## config.mk

```make
export PLATFORM = asap7
export DESIGN_NAME = ps2_mouse_device_sm
export DESIGN_NICKNAME = d
export VERILOG_FILES = /design/src/rtl/ps2_mouse_device_sm_pkg.sv /design/src/rtl/ps2_mouse_device_sm_packet_builder.sv /design/src/rtl/ps2_mouse_device_sm.sv
export SDC_FILE = /design/constraint.sdc
export NUM_CORES = 1
export LEC_CHECK = 0
export BUFFER_PORTS_ARGS = -buffer_cell BUFx4_ASAP7_75t_R
export CAP_MARGIN = 0
export CORE_UTILIZATION = 45
export CORNER = BC
export DETAILED_ROUTE_END_ITERATION = 7
export PLACE_DENSITY = 0.65
export SYNTH_ARGS = -nofsm -noshare
export SYNTH_HDL_FRONTEND = slang
export SYNTH_SLANG_ARGS = --single-unit
```

## constraint.sdc

```tcl
# times in ps, capacitances in fF
create_clock -name CLK -period 540 [get_ports CLK]
set_input_delay 54 -clock CLK [delete_from_list [all_inputs] [get_ports CLK]]
set_output_delay 54 -clock CLK [all_outputs]
set_load 1 [all_outputs]
```

## src/rtl/ps2_mouse_device_sm_pkg.sv

```systemverilog
// Shared constants and state encoding for the PS/2 mouse device model.
// Command bytes from the host, response bytes to the host, and the control FSM states.
package ps2_mouse_device_sm_pkg;

  localparam logic [7:0] CMD_RESET    = 8'hFF;
  localparam logic [7:0] CMD_ENABLE   = 8'hF4;
  localparam logic [7:0] CMD_DISABLE  = 8'hF5;
  localparam logic [7:0] CMD_SET_RATE = 8'hF3;
  localparam logic [7:0] CMD_GET_ID   = 8'hF2;

  localparam logic [7:0] ACK      = 8'hFA;
  localparam logic [7:0] RESEND   = 8'hFE;
  localparam logic [7:0] BAT_OK   = 8'hAA;
  localparam logic [7:0] ID_STD   = 8'h00;
  localparam logic [7:0] ID_WHEEL = 8'h03;

  localparam logic [7:0] RATE_DEFAULT = 8'h64;

  typedef enum logic [3:0] {
    ST_BAT_WAIT,
    ST_SEND_AA,
    ST_SEND_ID,
    ST_IDLE,
    ST_ACK,
    ST_RESP,
    ST_RATE_ARG,
    ST_PKT0,
    ST_PKT1,
    ST_PKT2,
    ST_PKT3
  } state_t;

  typedef struct packed {
    logic [2:0] buttons;
    logic [8:0] dx;
    logic [8:0] dy;
    logic [3:0] dz;
  } move_t;

  // States that own the transmitter: SEND_BYTE pulse through BYTE_SENT.
  function automatic logic is_send(input state_t s);
    return s inside {ST_SEND_AA, ST_SEND_ID, ST_ACK, ST_RESP,
                     ST_PKT0, ST_PKT1, ST_PKT2, ST_PKT3};
  endfunction

endpackage

```

## src/rtl/ps2_mouse_device_sm_packet_builder.sv

```systemverilog
// Forms the four movement-packet bytes from a latched movement sample.
module ps2_packet_builder
  import ps2_mouse_device_sm_pkg::*;
(
  input  move_t            sample,
  output logic [3:0][7:0]  pkt_bytes
);

  always_comb begin
    pkt_bytes[0] = {2'b00, sample.dy[8], sample.dx[8], 1'b1, sample.buttons};
    pkt_bytes[1] = sample.dx[7:0];
    pkt_bytes[2] = sample.dy[7:0];
    pkt_bytes[3] = {{4{sample.dz[3]}}, sample.dz};
  end

endmodule

```

## src/rtl/ps2_mouse_device_sm.sv

```systemverilog
// Device end of the PS/2 mouse host protocol: command responses, BAT sequence,
// IntelliMouse unlock tracking and 3/4-byte movement packet streaming.
module ps2_mouse_device_sm
  import ps2_mouse_device_sm_pkg::*;
#(
  parameter int BAT_DELAY = 25_000_000
) (
  input  logic       CLK,
  input  logic       RESET,
  output logic       READ_ENABLE,
  input  logic       BYTE_READY,
  input  logic [7:0] BYTE_READ,
  input  logic [1:0] BYTE_ERROR_CODE,
  output logic       SEND_BYTE,
  output logic [7:0] BYTE_TO_SEND,
  input  logic       BYTE_SENT,
  input  logic       MOVE_VALID,
  output logic       MOVE_ACCEPT,
  input  logic [2:0] MOVE_BUTTONS,
  input  logic [8:0] MOVE_DX,
  input  logic [8:0] MOVE_DY,
  input  logic [3:0] MOVE_DZ,
  output logic       STREAMING,
  output logic       INTELLIMOUSE,
  output logic [7:0] SAMPLE_RATE
);

  state_t          state_q, state_d;
  state_t          after_q, after_d;
  logic            sent_q, sent_d;
  logic [31:0]     cnt_q, cnt_d;
  logic [7:0]      resp_q, resp_d;
  logic            pend_q, pend_d;
  logic [7:0]      pend_byte_q, pend_byte_d;
  logic [1:0]      pend_err_q, pend_err_d;
  logic            stream_q, stream_d;
  logic            intelli_q, intelli_d;
  logic [7:0]      rate_q, rate_d;
  logic [2:0][7:0] hist_q, hist_d;
  move_t           move_q, move_d;

  logic            send_st, tx_done, abort, cmd_vld, cmd_ok;
  logic [7:0]      cmd_byte;
  logic [3:0][7:0] pkt_bytes;

  ps2_packet_builder u_pkt (
    .sample    (move_q),
    .pkt_bytes (pkt_bytes)
  );

  // A byte held in the pending register is served before a fresh one.
  assign send_st  = is_send(state_q);
  assign cmd_vld  = BYTE_READY | pend_q;
  assign cmd_byte = pend_q ? pend_byte_q : BYTE_READ;
  assign cmd_ok   = ((pend_q ? pend_err_q : BYTE_ERROR_CODE) == 2'b00);
  assign abort    = pend_q | BYTE_READY;

  assign READ_ENABLE  = !RESET && !send_st;
  assign STREAMING    = stream_q;
  assign INTELLIMOUSE = intelli_q;
  assign SAMPLE_RATE  = rate_q;

  always_comb begin
    BYTE_TO_SEND = 8'h00;
    case (state_q)
      ST_SEND_AA: BYTE_TO_SEND = BAT_OK;
      ST_SEND_ID: BYTE_TO_SEND = ID_STD;
      ST_ACK:     BYTE_TO_SEND = ACK;
      ST_RESP:    BYTE_TO_SEND = resp_q;
      ST_PKT0:    BYTE_TO_SEND = pkt_bytes[0];
      ST_PKT1:    BYTE_TO_SEND = pkt_bytes[1];
      ST_PKT2:    BYTE_TO_SEND = pkt_bytes[2];
      ST_PKT3:    BYTE_TO_SEND = pkt_bytes[3];
      default:    BYTE_TO_SEND = 8'h00;
    endcase
  end

  always_comb begin
    state_d     = state_q;
    after_d     = after_q;
    sent_d      = sent_q;
    cnt_d       = cnt_q;
    resp_d      = resp_q;
    pend_d      = pend_q;
    pend_byte_d = pend_byte_q;
    pend_err_d  = pend_err_q;
    stream_d    = stream_q;
    intelli_d   = intelli_q;
    rate_d      = rate_q;
    hist_d      = hist_q;
    move_d      = move_q;
    SEND_BYTE   = 1'b0;
    MOVE_ACCEPT = 1'b0;
    tx_done     = 1'b0;

    if (send_st) begin
      SEND_BYTE = !sent_q;
      sent_d    = 1'b1;
      if (BYTE_READY && !pend_q) begin
        pend_d      = 1'b1;
        pend_byte_d = BYTE_READ;
        pend_err_d  = BYTE_ERROR_CODE;
      end
      if (sent_q && BYTE_SENT) begin
        tx_done = 1'b1;
        sent_d  = 1'b0;
      end
    end

    case (state_q)
      ST_BAT_WAIT: begin
        if (cnt_q == 32'(BAT_DELAY - 1)) begin
          cnt_d   = '0;
          state_d = ST_SEND_AA;
        end else begin
          cnt_d = cnt_q + 32'd1;
        end
      end
      ST_SEND_AA: if (tx_done) state_d = ST_SEND_ID;
      ST_SEND_ID: if (tx_done) state_d = ST_IDLE;
      ST_ACK:     if (tx_done) state_d = after_q;
      ST_RESP:    if (tx_done) state_d = ST_IDLE;
      ST_IDLE: begin
        if (cmd_vld) begin
          pend_d  = 1'b0;
          state_d = ST_ACK;
          after_d = ST_IDLE;
          if (!cmd_ok) begin
            state_d = ST_RESP;
            resp_d  = RESEND;
          end else begin
            case (cmd_byte)
              CMD_RESET: begin
                after_d   = ST_BAT_WAIT;
                stream_d  = 1'b0;
                intelli_d = 1'b0;
                rate_d    = RATE_DEFAULT;
                hist_d    = '0;
              end
              CMD_ENABLE:   stream_d = 1'b1;
              CMD_DISABLE:  stream_d = 1'b0;
              CMD_SET_RATE: after_d  = ST_RATE_ARG;
              CMD_GET_ID: begin
                after_d = ST_RESP;
                resp_d  = intelli_q ? ID_WHEEL : ID_STD;
              end
              default: begin
                state_d = ST_RESP;
                resp_d  = RESEND;
              end
            endcase
          end
        end else if (stream_q && MOVE_VALID) begin
          MOVE_ACCEPT = 1'b1;
          move_d      = '{buttons: MOVE_BUTTONS, dx: MOVE_DX, dy: MOVE_DY, dz: MOVE_DZ};
          state_d     = ST_PKT0;
        end
      end
      ST_RATE_ARG: begin
        if (cmd_vld) begin
          pend_d = 1'b0;
          if (!cmd_ok) begin
            state_d = ST_RESP;
            resp_d  = RESEND;
          end else begin
            // hist[0] is the newest rate; 200,100,80 in order unlocks the wheel.
            rate_d  = cmd_byte;
            hist_d  = {hist_q[1:0], cmd_byte};
            if (hist_q[1] == 8'd200 && hist_q[0] == 8'd100 && cmd_byte == 8'd80)
              intelli_d = 1'b1;
            state_d = ST_ACK;
            after_d = ST_IDLE;
          end
        end
      end
      ST_PKT0: if (tx_done) state_d = abort ? ST_IDLE : ST_PKT1;
      ST_PKT1: if (tx_done) state_d = abort ? ST_IDLE : ST_PKT2;
      ST_PKT2: if (tx_done) state_d = (abort || !intelli_q) ? ST_IDLE : ST_PKT3;
      ST_PKT3: if (tx_done) state_d = ST_IDLE;
      default: state_d = ST_BAT_WAIT;
    endcase
  end

  always_ff @(posedge CLK) begin
    if (RESET) begin
      state_q     <= ST_BAT_WAIT;
      after_q     <= ST_IDLE;
      sent_q      <= 1'b0;
      cnt_q       <= '0;
      resp_q      <= 8'h00;
      pend_q      <= 1'b0;
      pend_byte_q <= 8'h00;
      pend_err_q  <= 2'b00;
      stream_q    <= 1'b0;
      intelli_q   <= 1'b0;
      rate_q      <= RATE_DEFAULT;
      hist_q      <= '0;
      move_q      <= '0;
    end else begin
      state_q     <= state_d;
      after_q     <= after_d;
      sent_q      <= sent_d;
      cnt_q       <= cnt_d;
      resp_q      <= resp_d;
      pend_q      <= pend_d;
      pend_byte_q <= pend_byte_d;
      pend_err_q  <= pend_err_d;
      stream_q    <= stream_d;
      intelli_q   <= intelli_d;
      rate_q      <= rate_d;
      hist_q      <= hist_d;
      move_q      <= move_d;
    end
  end

endmodule

```

# [After elaboration in Yosys (flattened, before gate mapping)]
# Index checks and enable logic that the tools add are counted.
[word_totals] in_bits=40 wordCells=150 regBits=111 out_inout_bits=21
[op_classes] bitwise=2 muxes=65 n_addsub=1 eq_ne=35 n_reduce_logical=30
[ops] operator="two-way mux 16 bit" n=5
[ops] operator="two-way mux 8 bit" n=10
[ops] operator="two-way mux 4 bit" n=16
[ops] operator="case mux 8 bit (7 select lines)" n=1
[ops] operator="== test 8 bit (second input constant)" n=6
[ops] operator="case mux 8 bit (2 select lines)" n=3
[ops] operator="case mux 4 bit (9 select lines)" n=1
[ops] operator="adder 32 x 1 -> 32 bit (second input constant)" n=1
[ops] operator="== test 32 x 25 -> 1 bit (second input constant)" n=1
[ops] operator="two-way mux 32 bit" n=1
[ops] operator="case mux 16 bit (2 select lines)" n=1
[ops] operator="inequality test 2 bit (second input constant)" n=12
[ops] operator="two-way mux 1 bit" n=20
[ops] operator="== test 4 x 3 -> 1 bit (second input constant)" n=4
[ops] operator="== test 8 x 7 -> 1 bit (second input constant)" n=2
[ops] operator="== test 4 bit (second input constant)" n=3
[ops] operator="case mux 3 bit (3 select lines)" n=1
[ops] operator="AND reduction 9 bit" n=1
[ops] operator="== test 4 x 2 -> 1 bit (second input constant)" n=2
[ops] operator="case mux 4 bit (2 select lines)" n=1
[ops] operator="AND reduction 4 bit" n=2
[ops] operator="nonzero test 8 bit" n=1
[ops] operator="AND reduction 7 bit" n=1
[ops] operator="logical AND 1 bit" n=6
[ops] operator="other kinds (21)" n=31

# [Depth between registers and ports, before layout]
# Gate-level depths: netlist of run 1.
[depth] ltp_word=7 depth_mapped=10 depth_no_buf=7

# [Cells and area by module]
# A second synthesis of run 1 with hierarchy kept.
[hier_totals] cells_unflattened=671 hier_area_um2=83.237
[modules_own_cells] mod="ps2_mouse_device_sm" cells_each=637 seq_area_each_um2=29.160 area_per_inst_um2=80.817 n_inst=1
[modules_own_cells] mod="ps2_packet_builder" cells_each=34 seq_area_each_um2=0.000 area_per_inst_um2=2.420 n_inst=1

# [Worst setup path after synthesis of run 1]
# Ideal clock, no wire load.
[synth_path] kind="reg2reg" start="reg cnt_q[2]" end="reg cnt_q[26]" stages_incl_launch_ff=9 required_ps=525.0 setup_slack_ps=261.3 n_path_buf=1 arrival_time_ps=263.6 period_less_slack_ps=278.7 setup_time_ps=15.0 path_cell_list="DFFHQNx1 OR5x1 OR4x1 BUFx3 OR4x1 OR3x1 OR4x1 XOR2x2 AND2x2"
[synth_between] elab_chain_cells=2 elab_cells_between_ends=3 classes_between="1 x add/sub; 1 x eq/ne; 1 x mux"
[synth_rtl] item="from (decl)" line="ps2_mouse_device_sm.sv:31" source="logic [31:0] cnt_q, cnt_d;"
[synth_rtl] item="from (signal assigned)" line="ps2_mouse_device_sm.sv:203" source="cnt_q <= cnt_d;"
[synth_rtl] item="adder 32 x 1 -> 32 bit / == test 32 x 25 -> 1 bit (equally long branches)" line="ps2_mouse_device_sm.sv:116, ps2_mouse_device_sm.sv:112"
[synth_rtl] item="two-way mux 32 bit (*)" line="ps2_mouse_device_sm.sv:112" source="if (cnt_q == 32'(BAT_DELAY - 1)) begin"
# Every way passes the cells marked *; elsewhere a longest branch is shown, timed or not.
# A chain may end at the register's enable or synchronous reset.

# [Worst setup path after layout of run 1]
[layout_path] start="reg state_q[1]" end="out MOVE_ACCEPT"
[layout_between] elab_chain_cells=2
[layout_rtl] item="from (decl)" line="ps2_mouse_device_sm.sv:28" source="state_t state_q, state_d;"
[layout_rtl] item="from (signal assigned)" line="ps2_mouse_device_sm.sv:200" source="state_q <= state_d;"
[layout_rtl] item="== test 4 x 2 -> 1 bit" line="ps2_mouse_device_sm.sv:110" source="case (state_q)"
[layout_rtl] item="two-way mux 1 bit" line="ps2_mouse_device_sm.sv:110"
[layout_rtl] item="to (decl)" line="ps2_mouse_device_sm.sv:18" source="output logic MOVE_ACCEPT,"
# No other way between the ends.

==> results of run 1 <==
==> synthesized netlist by cell type <==
library cell and count:
AND5x1 7, XOR2x2 17, INVx1 37, DFFHQNx1 100
AO221x1 1, OA211x2 44, OA222x2 2, NAND3x1 3
AOI22x1 2, AOI211x1 18, AO21x1 18, AOI221x1 3
OAI22x1 7, AO22x1 3, OA21x2 9, BUFx2 32
XNOR2x2 2, NOR2x1 23, AND4x1 8, NAND2x1 70
OAI21x1 7, AND3x1 19, OR4x1 18, INVx2 1
OR3x1 34, OR5x1 4, AO32x1 2, BUFx3 3
AOI21x1 10, OR2x2 19, AND2x2 52
==> registers in the layout (all words and copies together), names as in the netlist, 3 cells and up <==
| register | flops |
|---|---|
| cnt_q | 32 |
| move_q | 25 |
| hist_q | 11 |
| SAMPLE_RATE | 8 |
| pend_byte_q | 8 |
| state_q | 4 |
| after_q | 3 |
| resp_q | 3 |
==> final timing paths <==
| kind | startpoint | end | slack, ps |
|---|---|---|---|
| setup reg to reg | pend_q | SAMPLE_RATE[6] | 167 |
| hold / removal | RESET | cnt_q[15] | 21 |
| hold reg to reg | hist_q[2] | hist_q[10] | 40 |
| setup / recovery | state_q[1] | MOVE_ACCEPT | 147 |
==> power by group through the flow <==
stage                     sequential (mW)  combinational, mW  clock (mW)
after floorplan                     0.342              0.179           0
final                               0.345              0.202       0.191
after global routing                0.347              0.212       0.201
after detailed placement            0.357              0.202           0
after global placement              0.357              0.200           0
after CTS                           0.345              0.202       0.194
==> cells by family after synthesis <==
family,after synthesis
buf+inv,73
flops,100
simple gates,257
compound gates,126
xor+xnor,19
==> per-layer routing <==
metal	track usage	wire length, microns	vias to the layer above
M1	-	-	2092
M2	0.187	629	2845
M3	0.152	677	202
M4	0.0220	86	48
M5	0.0220	38	0
M6	0	0	0
M7	0	0	-
==> through the flow <==
step / utilization / hold WS [ps]
after global placement: 0.502 / 40.4
after CTS: 0.515 / 20.0
final: 0.515 / 21.5
after floorplan: - / 39.1
after detailed placement: 0.502 / 41.4
after global routing: 0.515 / 19.6
==> area by class of cell <==
cell class | instances | area (sq um) | share of cell area
clock buffers | 15 | 2.04 | 0.0242
clock inverters | 1 | 0.102 | 0.00121
inverters | 38 | 1.68 | 0.0199
multi-input cells | 402 | 42.3 | 0.501
flip-flops and latches | 100 | 29.2 | 0.346
well taps | 94 | 2.74 | 0.0325
repair buffers | 63 | 6.39 | 0.0757
==> results.py, run 1 <==
metrics = {
    "synth": {
        "postSynthAreaPerCell_sq_um": 0.132,
        "ys_seq_area_frac": 0.385,
        "synth_top_area_frac": 0.385,
        "yosysWarnings": 1,
        "synth-simple-area-share": 0.309,
        "syn_inst": 575,
        "synth_compound_area_frac": 0.209,
        "synth.area.top_cells": "DFFHQNx1 (39%), NAND2x1 (8.1%), OA211x2 (6.8%)",
        "yosysTopAreaCell": "DFFHQNx1",
        "ys_types": 31,
        "synth-xor-area-share": 0.0403,
        "synth_fa_ha_area_frac": 0,
        "ys_seq_elements": 100,
        "syn_area_sq_um": 75.7,
        "synth_fp_nets": 615,
        "synth_comb_area_leader": "simple AND/OR/NAND/NOR gates",
    },
    "worst_setup_path": {
        "crit_path_cell_trace": "INVx1 -> AND2x2 -> AND2x2 -> NAND2x1 -> OR3x1 -> BUFx3 -> INVx1 -> BUFx4",
        "slowest_delay_ps": 72,
        "crit_family": "buffers and inverters",
        "path_depth": 8,
        "crit_path_max_fanout": 48,
        "arrival_ps": 339,
        "cp-start-kind": "register",
        "worstSetupEndpointType": "primary output",
        "reg2regPathDepth": 8,
        "cp.required_ps": 486,
        "path_class": "register to primary output",
        "crit_slowest_cell": "DFFHQNx1",
        "path_buf_inv": 4,
    },
    "route": {
        "drc": 0,
        "wl_per_cell_microns": 2.01,
        "initialDrtViolationCount": 137,
        "first_pass_iters": 4,
        "wirelength_microns": 1430,
        "viasPerCell": 7.27,
        "vias": 5187,
        "ant_nets": 0,
    },
    "floorplan": {
        "boundaryPins": 61,
        "dieArea_sq_um": 224,
        "rows": 47,
        "die_x_microns": 15.0,
        "initial_core_util": 0.462,
        "design.core.area_sq_um": 164,
        "die_y_microns": 15.0,
    },
    "cts": {
        "cts_root_buf": "BUFx4",
        "cts_tree": "built",
        "cts_setup_buffers": 0,
        "htreeDepth": 3,
        "cts.sinks": 100,
        "cts_made_buffers": 9,
        "clk_latency_ps": 49,
        "ctsLongestPathBuffers": 2,
        "ctsResizeCount": 0,
        "clkTransAtPathRegs_ps": 21,
        "postCtsHoldBufs": 0,
    },
    "hold_path": {
        "hold_depth": 2,
        "hold_class": "input pin to register",
    },
    "layout": {
        "layout.nets": 654,
        "final_area_sq_um": 84.4,
        "area_growth_pct": 11.5,
        "fill_cells": 870,
        "antennaDiodeCount": 0,
        "drive_gt1_frac": 0.363,
        "final_cell_mix": "DFFHQNx1 (100), NAND2x1 (70), BUFx4 (69), AND2x2 (52), OA211x2 (44)",
        "layout_commonest_cell": "DFFHQNx1",
        "final_cells": 713,
    },
    "placed_design": {
        "placement.io_buffers": 60,
        "placedInstanceArea_sq_um": 82.2,
        "hpwl_microns": 1050,
        "preCtsSetupSlack_ps": 168,
        "dp_cells": 697,
        "place_congestion": 0.580,
    },
    "power": {
        "internal-power_mw": 0.510,
        "finalPower_mw": 0.739,
        "ir_drop_uv": 2210,
        "p_comb_frac": 0.274,
        "pwr-share-clk": 0.259,
        "seq_power_share": 0.467,
        "p_sw_frac": 0.309,
        "power_density_nw_per_um2": 8760,
        "p_sw_mw": 0.228,
        "leakage_nw": 53.7,
    },
    "run": {
        "drv_cap": 0,
    },
    "timing": {
        "period_minus_slack_ps": 393,
        "max_freq_mhz": 2550,
        "setup_violations": 0,
        "rsz0062_at_grt": "no",
        "fin_setup_tns_ps": 0,
        "worstMarginPinSlew_ps": 159,
        "hold_viol": 0,
        "final.period_utilization": 0.728,
        "layout_setup_ws_ps": 147,
        "max-slew-margin-rel": 0.505,
        "slew_viol_final": 0,
        "skew_ps": 3.28,
    },
    "grt": {
        "grt_max_degree": 49,
        "grt_usage": 0.0786,
        "gr-total-overflow": 0,
        "grt_pass1_vias": 4996,
        "grt_pass1_wl_microns": 2340,
    },
    "outcome": {
        "status": "finished clean",
    },
}
Power figures use the tool's default switching activity.
==> run 2, diff against run 1 <==
Settings changed: ABC_AREA set to 1.
Clock period 540 ps to 396 ps, I/O delays scaled along.
==> run 2 against run 1 <==
  * Clock skew grew 0.57 ps
  * Clock power grew 23%
  * Sequential power rose by 17%
  * Largest power group unchanged
  * Global-route usage is 0.083 points lower
  * Worst hold slack lost 14 ps
  * Combinational power fell by 30%
  * Die area is 16% higher
  * Clock-buffer cell count decreased by 4
==> results.py, run 2 <==
metrics = {
    "power": {
        "p_sw_mw": 0.233,
        "p_comb_frac": 0.181,
        "leakage_nw": 59.8,
        "seq_power_share": 0.518,
        "p_sw_frac": 0.298,
        "internal-power_mw": 0.549,
        "power_density_nw_per_um2": 7960,
        "pwr-share-clk": 0.301,
        "ir_drop_uv": 2590,
        "finalPower_mw": 0.783,
    },
    "synth": {
        "synth_top_area_frac": 0.324,
        "ys_types": 31,
        "yosysTopAreaCell": "DFFHQNx1",
        "synth_common_cells": "NOR2x1 (140), DFFHQNx1 (100), NAND2x1 (88), INVx1 (87), AND3x1 (38)",
        "ys_seq_elements": 100,
        "synthFlopType": "DFFHQNx1",
        "async_flop_share": 0,
        "synth.most_common_cell": "NOR2x1",
        "postSynthAreaPerCell_sq_um": 0.121,
        "ys_seq_area_frac": 0.324,
        "syn_area_sq_um": 90.1,
        "synth_fp_nets": 784,
        "yosysWarnings": 1,
        "synth.area.top_cells": "DFFHQNx1 (32%), NOR2x1 (14%), NAND2x1 (8.5%)",
        "syn_inst": 744,
    },
    "cts": {
        "ctsLongestPathBuffers": 2,
        "cts_made_buffers": 9,
        "postCtsHoldBufs": 0,
        "cts_setup_buffers": 0,
        "clkTransAtPathRegs_ps": 23,
        "ctsResizeCount": 0,
        "clk_latency_ps": 50,
        "cts_tree": "built",
        "cts_root_buf": "BUFx4",
        "htreeDepth": 3,
        "cts.sinks": 100,
    },
    "grt": {
        "grt_pass1_vias": 5784,
        "gr-total-overflow": 0,
        "grt_pass1_wl_microns": 2690,
        "grt_max_degree": 45,
        "grt_usage": 0.0778,
    },
    "route": {
        "vias": 5950,
        "top_layer_used": "M5",
        "drt-m2-wl_microns": 732,
        "wirelength_microns": 1620,
        "viasPerCell": 6.64,
        "initialDrtViolationCount": 120,
        "wl_m3_microns": 751,
        "drc": 0,
        "first_pass_iters": 3,
        "wl_per_cell_microns": 1.81,
        "dr_wl_m4_microns": 95,
        "ant_nets": 0,
    },
    "worst_setup_path": {
        "cp.required_ps": 356,
        "crit_path_cell_trace": "INVx1 -> NOR2x1 -> AND2x2 -> INVx1 -> NOR2x1 -> OR5x1 -> BUFx4",
        "crit_path_max_fanout": 8,
        "arrival_ps": 276,
        "r2r-end": "INTELLIMOUSE",
        "slowest_delay_ps": 55,
        "r2r-start": "pend_q",
        "path_buf_inv": 3,
        "path_class": "register to primary output",
        "worstSetupEndpointType": "primary output",
        "reg2regPathDepth": 11,
        "crit_family": "simple AND/OR/NAND/NOR gates",
        "crit_slowest_cell": "DFFHQNx1",
        "startpoint": "state_q[2]",
        "reg2reg_slack_ps": 84,
        "cp-start-kind": "register",
    },
    "timing": {
        "holdWs_ps": 7.64,
        "period_minus_slack_ps": 316,
        "final.period_utilization": 0.797,
        "layout_setup_ws_ps": 80.5,
        "rsz0062_at_grt": "no",
        "hold_viol": 0,
        "skew_ps": 3.84,
        "slew_viol_final": 0,
        "worstMarginPinSlew_ps": 149,
        "fin_setup_tns_ps": 0,
        "max-slew-margin-rel": 0.535,
        "setup_violations": 0,
        "max_freq_mhz": 3170,
    },
    "layout": {
        "final_area_sq_um": 98.3,
        "final_core_util": 0.497,
        "final_cells": 896,
        "largest_reg_flops": 32,
        "layout_commonest_cell": "NOR2x1",
        "final_cell_mix": "NOR2x1 (140), DFFHQNx1 (100), NAND2x1 (88), INVx1 (87), BUFx4 (69)",
        "fill_cells": 1056,
        "layout.nets": 828,
        "drive_gt1_frac": 0.225,
        "regMostFlops": "cnt_q",
        "reg_top3": "cnt_q x32, move_q x25, hist_q x11",
        "antennaDiodeCount": 0,
        "area_growth_pct": 9.13,
    },
    "hold_path": {
        "min_from": "MOVE_DZ[2]",
        "hold_class": "input pin to register",
        "hold_depth": 2,
        "holdPathEnd": "move_q[2]",
    },
    "floorplan": {
        "die_y_microns": 16.1,
        "die_x_microns": 16.1,
        "initial_core_util": 0.455,
        "design.core.area_sq_um": 198,
        "rows": 52,
        "boundaryPins": 61,
        "dieArea_sq_um": 261,
    },
    "run": {
        "drv_cap": 0,
    },
    "placed_design": {
        "preCtsSetupSlack_ps": 89.7,
        "hpwl_microns": 1260,
        "dp_cells": 881,
        "place_congestion": 0.551,
        "placedInstanceArea_sq_um": 96.5,
        "placement.io_buffers": 60,
    },
    "outcome": {
        "status": "finished clean",
    },
}
## run 2: cell families (layout without fill, tap and decap cells)
family | after synthesis | after routing | share of synthesized area
and+or+nand+nor | 358 | 358 | 0.382
DFF | 100 | 100 | 0.324
AOI/OAI and AO/OA | 154 | 154 | 0.201
buffers and inverters | 125 | 173 | 0.0814
xor gates and xnor gates | 7 | 7 | 0.0125
## run 2: how the worst max path moves through the flow
stage                           end  depth (start not counted)
floorplan             pend_err_q[1]                          9
global placement       INTELLIMOUSE                         11
detailed placement     INTELLIMOUSE                         11
CTS                 BYTE_TO_SEND[7]                          7
global route        BYTE_TO_SEND[7]                          7
finish              BYTE_TO_SEND[7]                          7
## run 2: worst register-to-register path, stage by stage, from the launching register on
cell      delay, ps
DFFHQNx1         37
BUFx3            36
NAND2x1          36
OAI21x1          19
NAND2x2          14
NOR2x2           16
NAND2x2          16
OAI21x1          16
NAND2x2          42
INVx2            40
AO21x1           26
NOR2x1            7
## run 2: cell type report
class	count	area (sq um)	share of cell area
clock buffer	11	1.43	0.0145
clock inverter	4	0.379	0.00386
inverter	93	4.16	0.0423
multi-input combinational	519	53.6	0.545
sequential	100	29.2	0.297
tap	104	3.03	0.0308
timing repair buffer	65	6.56	0.0667
## run 2: routing by layer
layer,vias up,GRT usage
M6,0,0
M5,0,0.0182
M1,2519,-
M4,40,0.0234
M7,-,0
M3,210,0.147
M2,3181,0.191
## run 2: power by group through the flow
stage                     registers (mW)  logic (mW)  clock network (mW)
after floorplan                    0.420       0.116                   0
after global placement             0.421       0.142                   0
after detailed placement           0.422       0.143                   0
after CTS                          0.405       0.143               0.238
after global routing               0.406       0.149               0.249
final                              0.405       0.142               0.235
==> run 3, diff against run 2 <==
Clock period 396 ps to 300 ps, I/O delays scaled along.
==> run 3 against run 2 <==
  * Largest power group unchanged
  * Worst hold slack worse by 4.6 ps
  * Sequential cell count stayed put
  * Core utilization is 0.73 points higher
  * Sequential share of layout area decreased by 0.37 points
  * Clock power increased by 15%
  * Setup slack lost 69 ps
  * First-iteration DRC count decreased by 27%
  * Clock skew rose by 0.83 ps
  * Register-to-register slack got worse by 58 ps
==> results.py, run 3 (synthesis results as in run 2) <==
metrics = {
    "grt": {
        "grt_pass1_vias": 5804,
        "grt_usage": 0.0775,
        "gr-total-overflow": 0,
        "grt_max_degree": 35,
        "grt_pass1_wl_microns": 2700,
    },
    "placed_design": {
        "dp_cells": 885,
        "hpwl_microns": 1270,
        "preCtsSetupSlack_ps": 31.3,
        "place_congestion": 0.558,
        "placement.io_buffers": 60,
    },
    "timing": {
        "rsz0062_at_grt": "no",
        "skew_ps": 4.67,
        "period_minus_slack_ps": 288,
        "max_freq_mhz": 3470,
        "max-slew-margin-rel": 0.700,
        "hold_viol": 0,
        "setup_violations": 0,
        "slew_viol_final": 0,
        "worstMarginPinSlew_ps": 95.9,
        "final.period_utilization": 0.961,
        "layout_setup_ws_ps": 11.6,
        "fin_setup_tns_ps": 0,
    },
    "layout": {
        "reg_top3": "cnt_q x32, move_q x25, hist_q x11",
        "antennaDiodeCount": 0,
        "final_cells": 916,
        "largest_reg_flops": 32,
        "drive_gt1_frac": 0.254,
        "layout.nets": 848,
        "final_cell_mix": "NOR2x1 (140), DFFHQNx1 (96), NAND2x1 (87), INVx1 (84), BUFx4 (69)",
        "area_growth_pct": 10.7,
        "layout_commonest_cell": "NOR2x1",
        "regMostFlops": "cnt_q",
    },
    "route": {
        "dr_wl_m4_microns": 99,
        "wl_m3_microns": 765,
        "ant_nets": 0,
        "drc": 0,
        "initialDrtViolationCount": 88,
        "first_pass_iters": 4,
        "viasPerCell": 6.72,
        "wirelength_microns": 1630,
        "vias": 6156,
        "wl_per_cell_microns": 1.78,
        "drt-m2-wl_microns": 724,
    },
    "cts": {
        "cts_tree": "built",
        "htreeDepth": 3,
        "cts_root_buf": "BUFx4",
        "ctsLongestPathBuffers": 2,
        "cts.sinks": 100,
        "clk_latency_ps": 51,
        "cts_made_buffers": 9,
        "clkTransAtPathRegs_ps": 24,
    },
    "power": {
        "leakage_nw": 61.2,
        "p_comb_frac": 0.195,
        "internal-power_mw": 0.690,
        "p_sw_mw": 0.312,
        "power_density_nw_per_um2": 10000,
        "ir_drop_uv": 3420,
        "seq_power_share": 0.535,
        "p_sw_frac": 0.311,
        "pwr-share-clk": 0.269,
    },
    "floorplan": {
        "dieArea_sq_um": 261,
        "boundaryPins": 61,
        "rows": 52,
        "die_x_microns": 16.1,
        "initial_core_util": 0.455,
        "die_y_microns": 16.1,
        "design.core.area_sq_um": 198,
    },
    "worst_setup_path": {
        "arrival_ps": 258,
        "cp-start-kind": "register",
        "reg2regPathDepth": 11,
        "worstSetupEndpointType": "primary output",
        "crit_path_max_fanout": 6,
        "path_class": "register to primary output",
        "cp.required_ps": 270,
    },
    "run": {
        "drv_cap": 0,
    },
    "outcome": {
        "status": "finished clean",
    },
    "hold_path": {
        "hold_depth": 2,
        "hold_class": "input pin to register",
    },
}
-- run 3: changes by cell type in the layout (fill, tap and decap cells not counted), moves of 2 or more --
cell,change
DFFHQNx2,+4
BUFx6f,+2
INVx2,+3
BUFx3,+2
BUFx2,+16
DFFHQNx1,-4
INVx1,-3
-- run 3: layout make-up --
class | instances | area [sq um]
clock buffers | 10 | 0.991
fillers | 1038 | 98.1
clock inverters | 5 | 0.467
inverters | 93 | 4.20
well taps | 104 | 3.03
repair buffers | 85 | 8.19
multi-input cells | 519 | 53.7
flip-flops and latches | 100 | 29.2
-- run 3: critical path, stage by stage, from the launching register on --
cell      delay [ps]
DFFHQNx2          57
NAND2x2           21
INVx1             12
AND2x2            22
NOR2x1            17
INVx1             11
AO21x1            20
OR4x1             25
BUFx4             20
-- run 3: power by group through the flow --
stage | clock network, mW | registers (mW) | logic [mW]
detailed placement | 0 | 0.557 | 0.191
CTS | 0.274 | 0.535 | 0.195
floorplan | 0 | 0.554 | 0.153
global route | 0.287 | 0.537 | 0.205
finish | 0.270 | 0.536 | 0.196
global placement | 0 | 0.556 | 0.190
-- run 3: routing by layer --
metal | part of all wire | vias to the layer above | global-route usage
M7 | 0 | - | 0
M6 | 0 | 0 | 0
M5 | 0.023 | 0 | 0.0190
M4 | 0.061 | 41 | 0.0195
M3 | 0.47 | 224 | 0.146
M2 | 0.44 | 3332 | 0.194
M1 | - | 2559 | -
-- run 3: final timing paths --
check                 from               to  slack (ps)
max             state_q[0]  BYTE_TO_SEND[3]          12
min             MOVE_DX[5]       move_q[18]           3
max reg2reg         pend_q   SAMPLE_RATE[0]          27
min reg2reg  pend_err_q[1]    pend_err_q[1]          37
-- run 3: stage by stage --
step | hold WS [ps] | util | cell area, sq um | power (mW)
after global placement | 36.4 | 0.490 | 97.0 | 0.746
after detailed placement | 36.2 | 0.490 | 97.0 | 0.748
after global routing | 0.0508 | 0.504 | 99.8 | 1.03
after CTS | 1.67 | 0.502 | 99.3 | 1.00
final | 3.00 | 0.504 | 99.8 | 1.00
after floorplan | 32.9 | - | 90.1 | 0.707
-- run 3: what timing repair did --
item,in CTS,in global routing
endpoints found under the setup margin,7,8
hold buffers,12,4
gates resized for setup,2,6
hold endpoints to repair,12,4
setup buffers,0,0
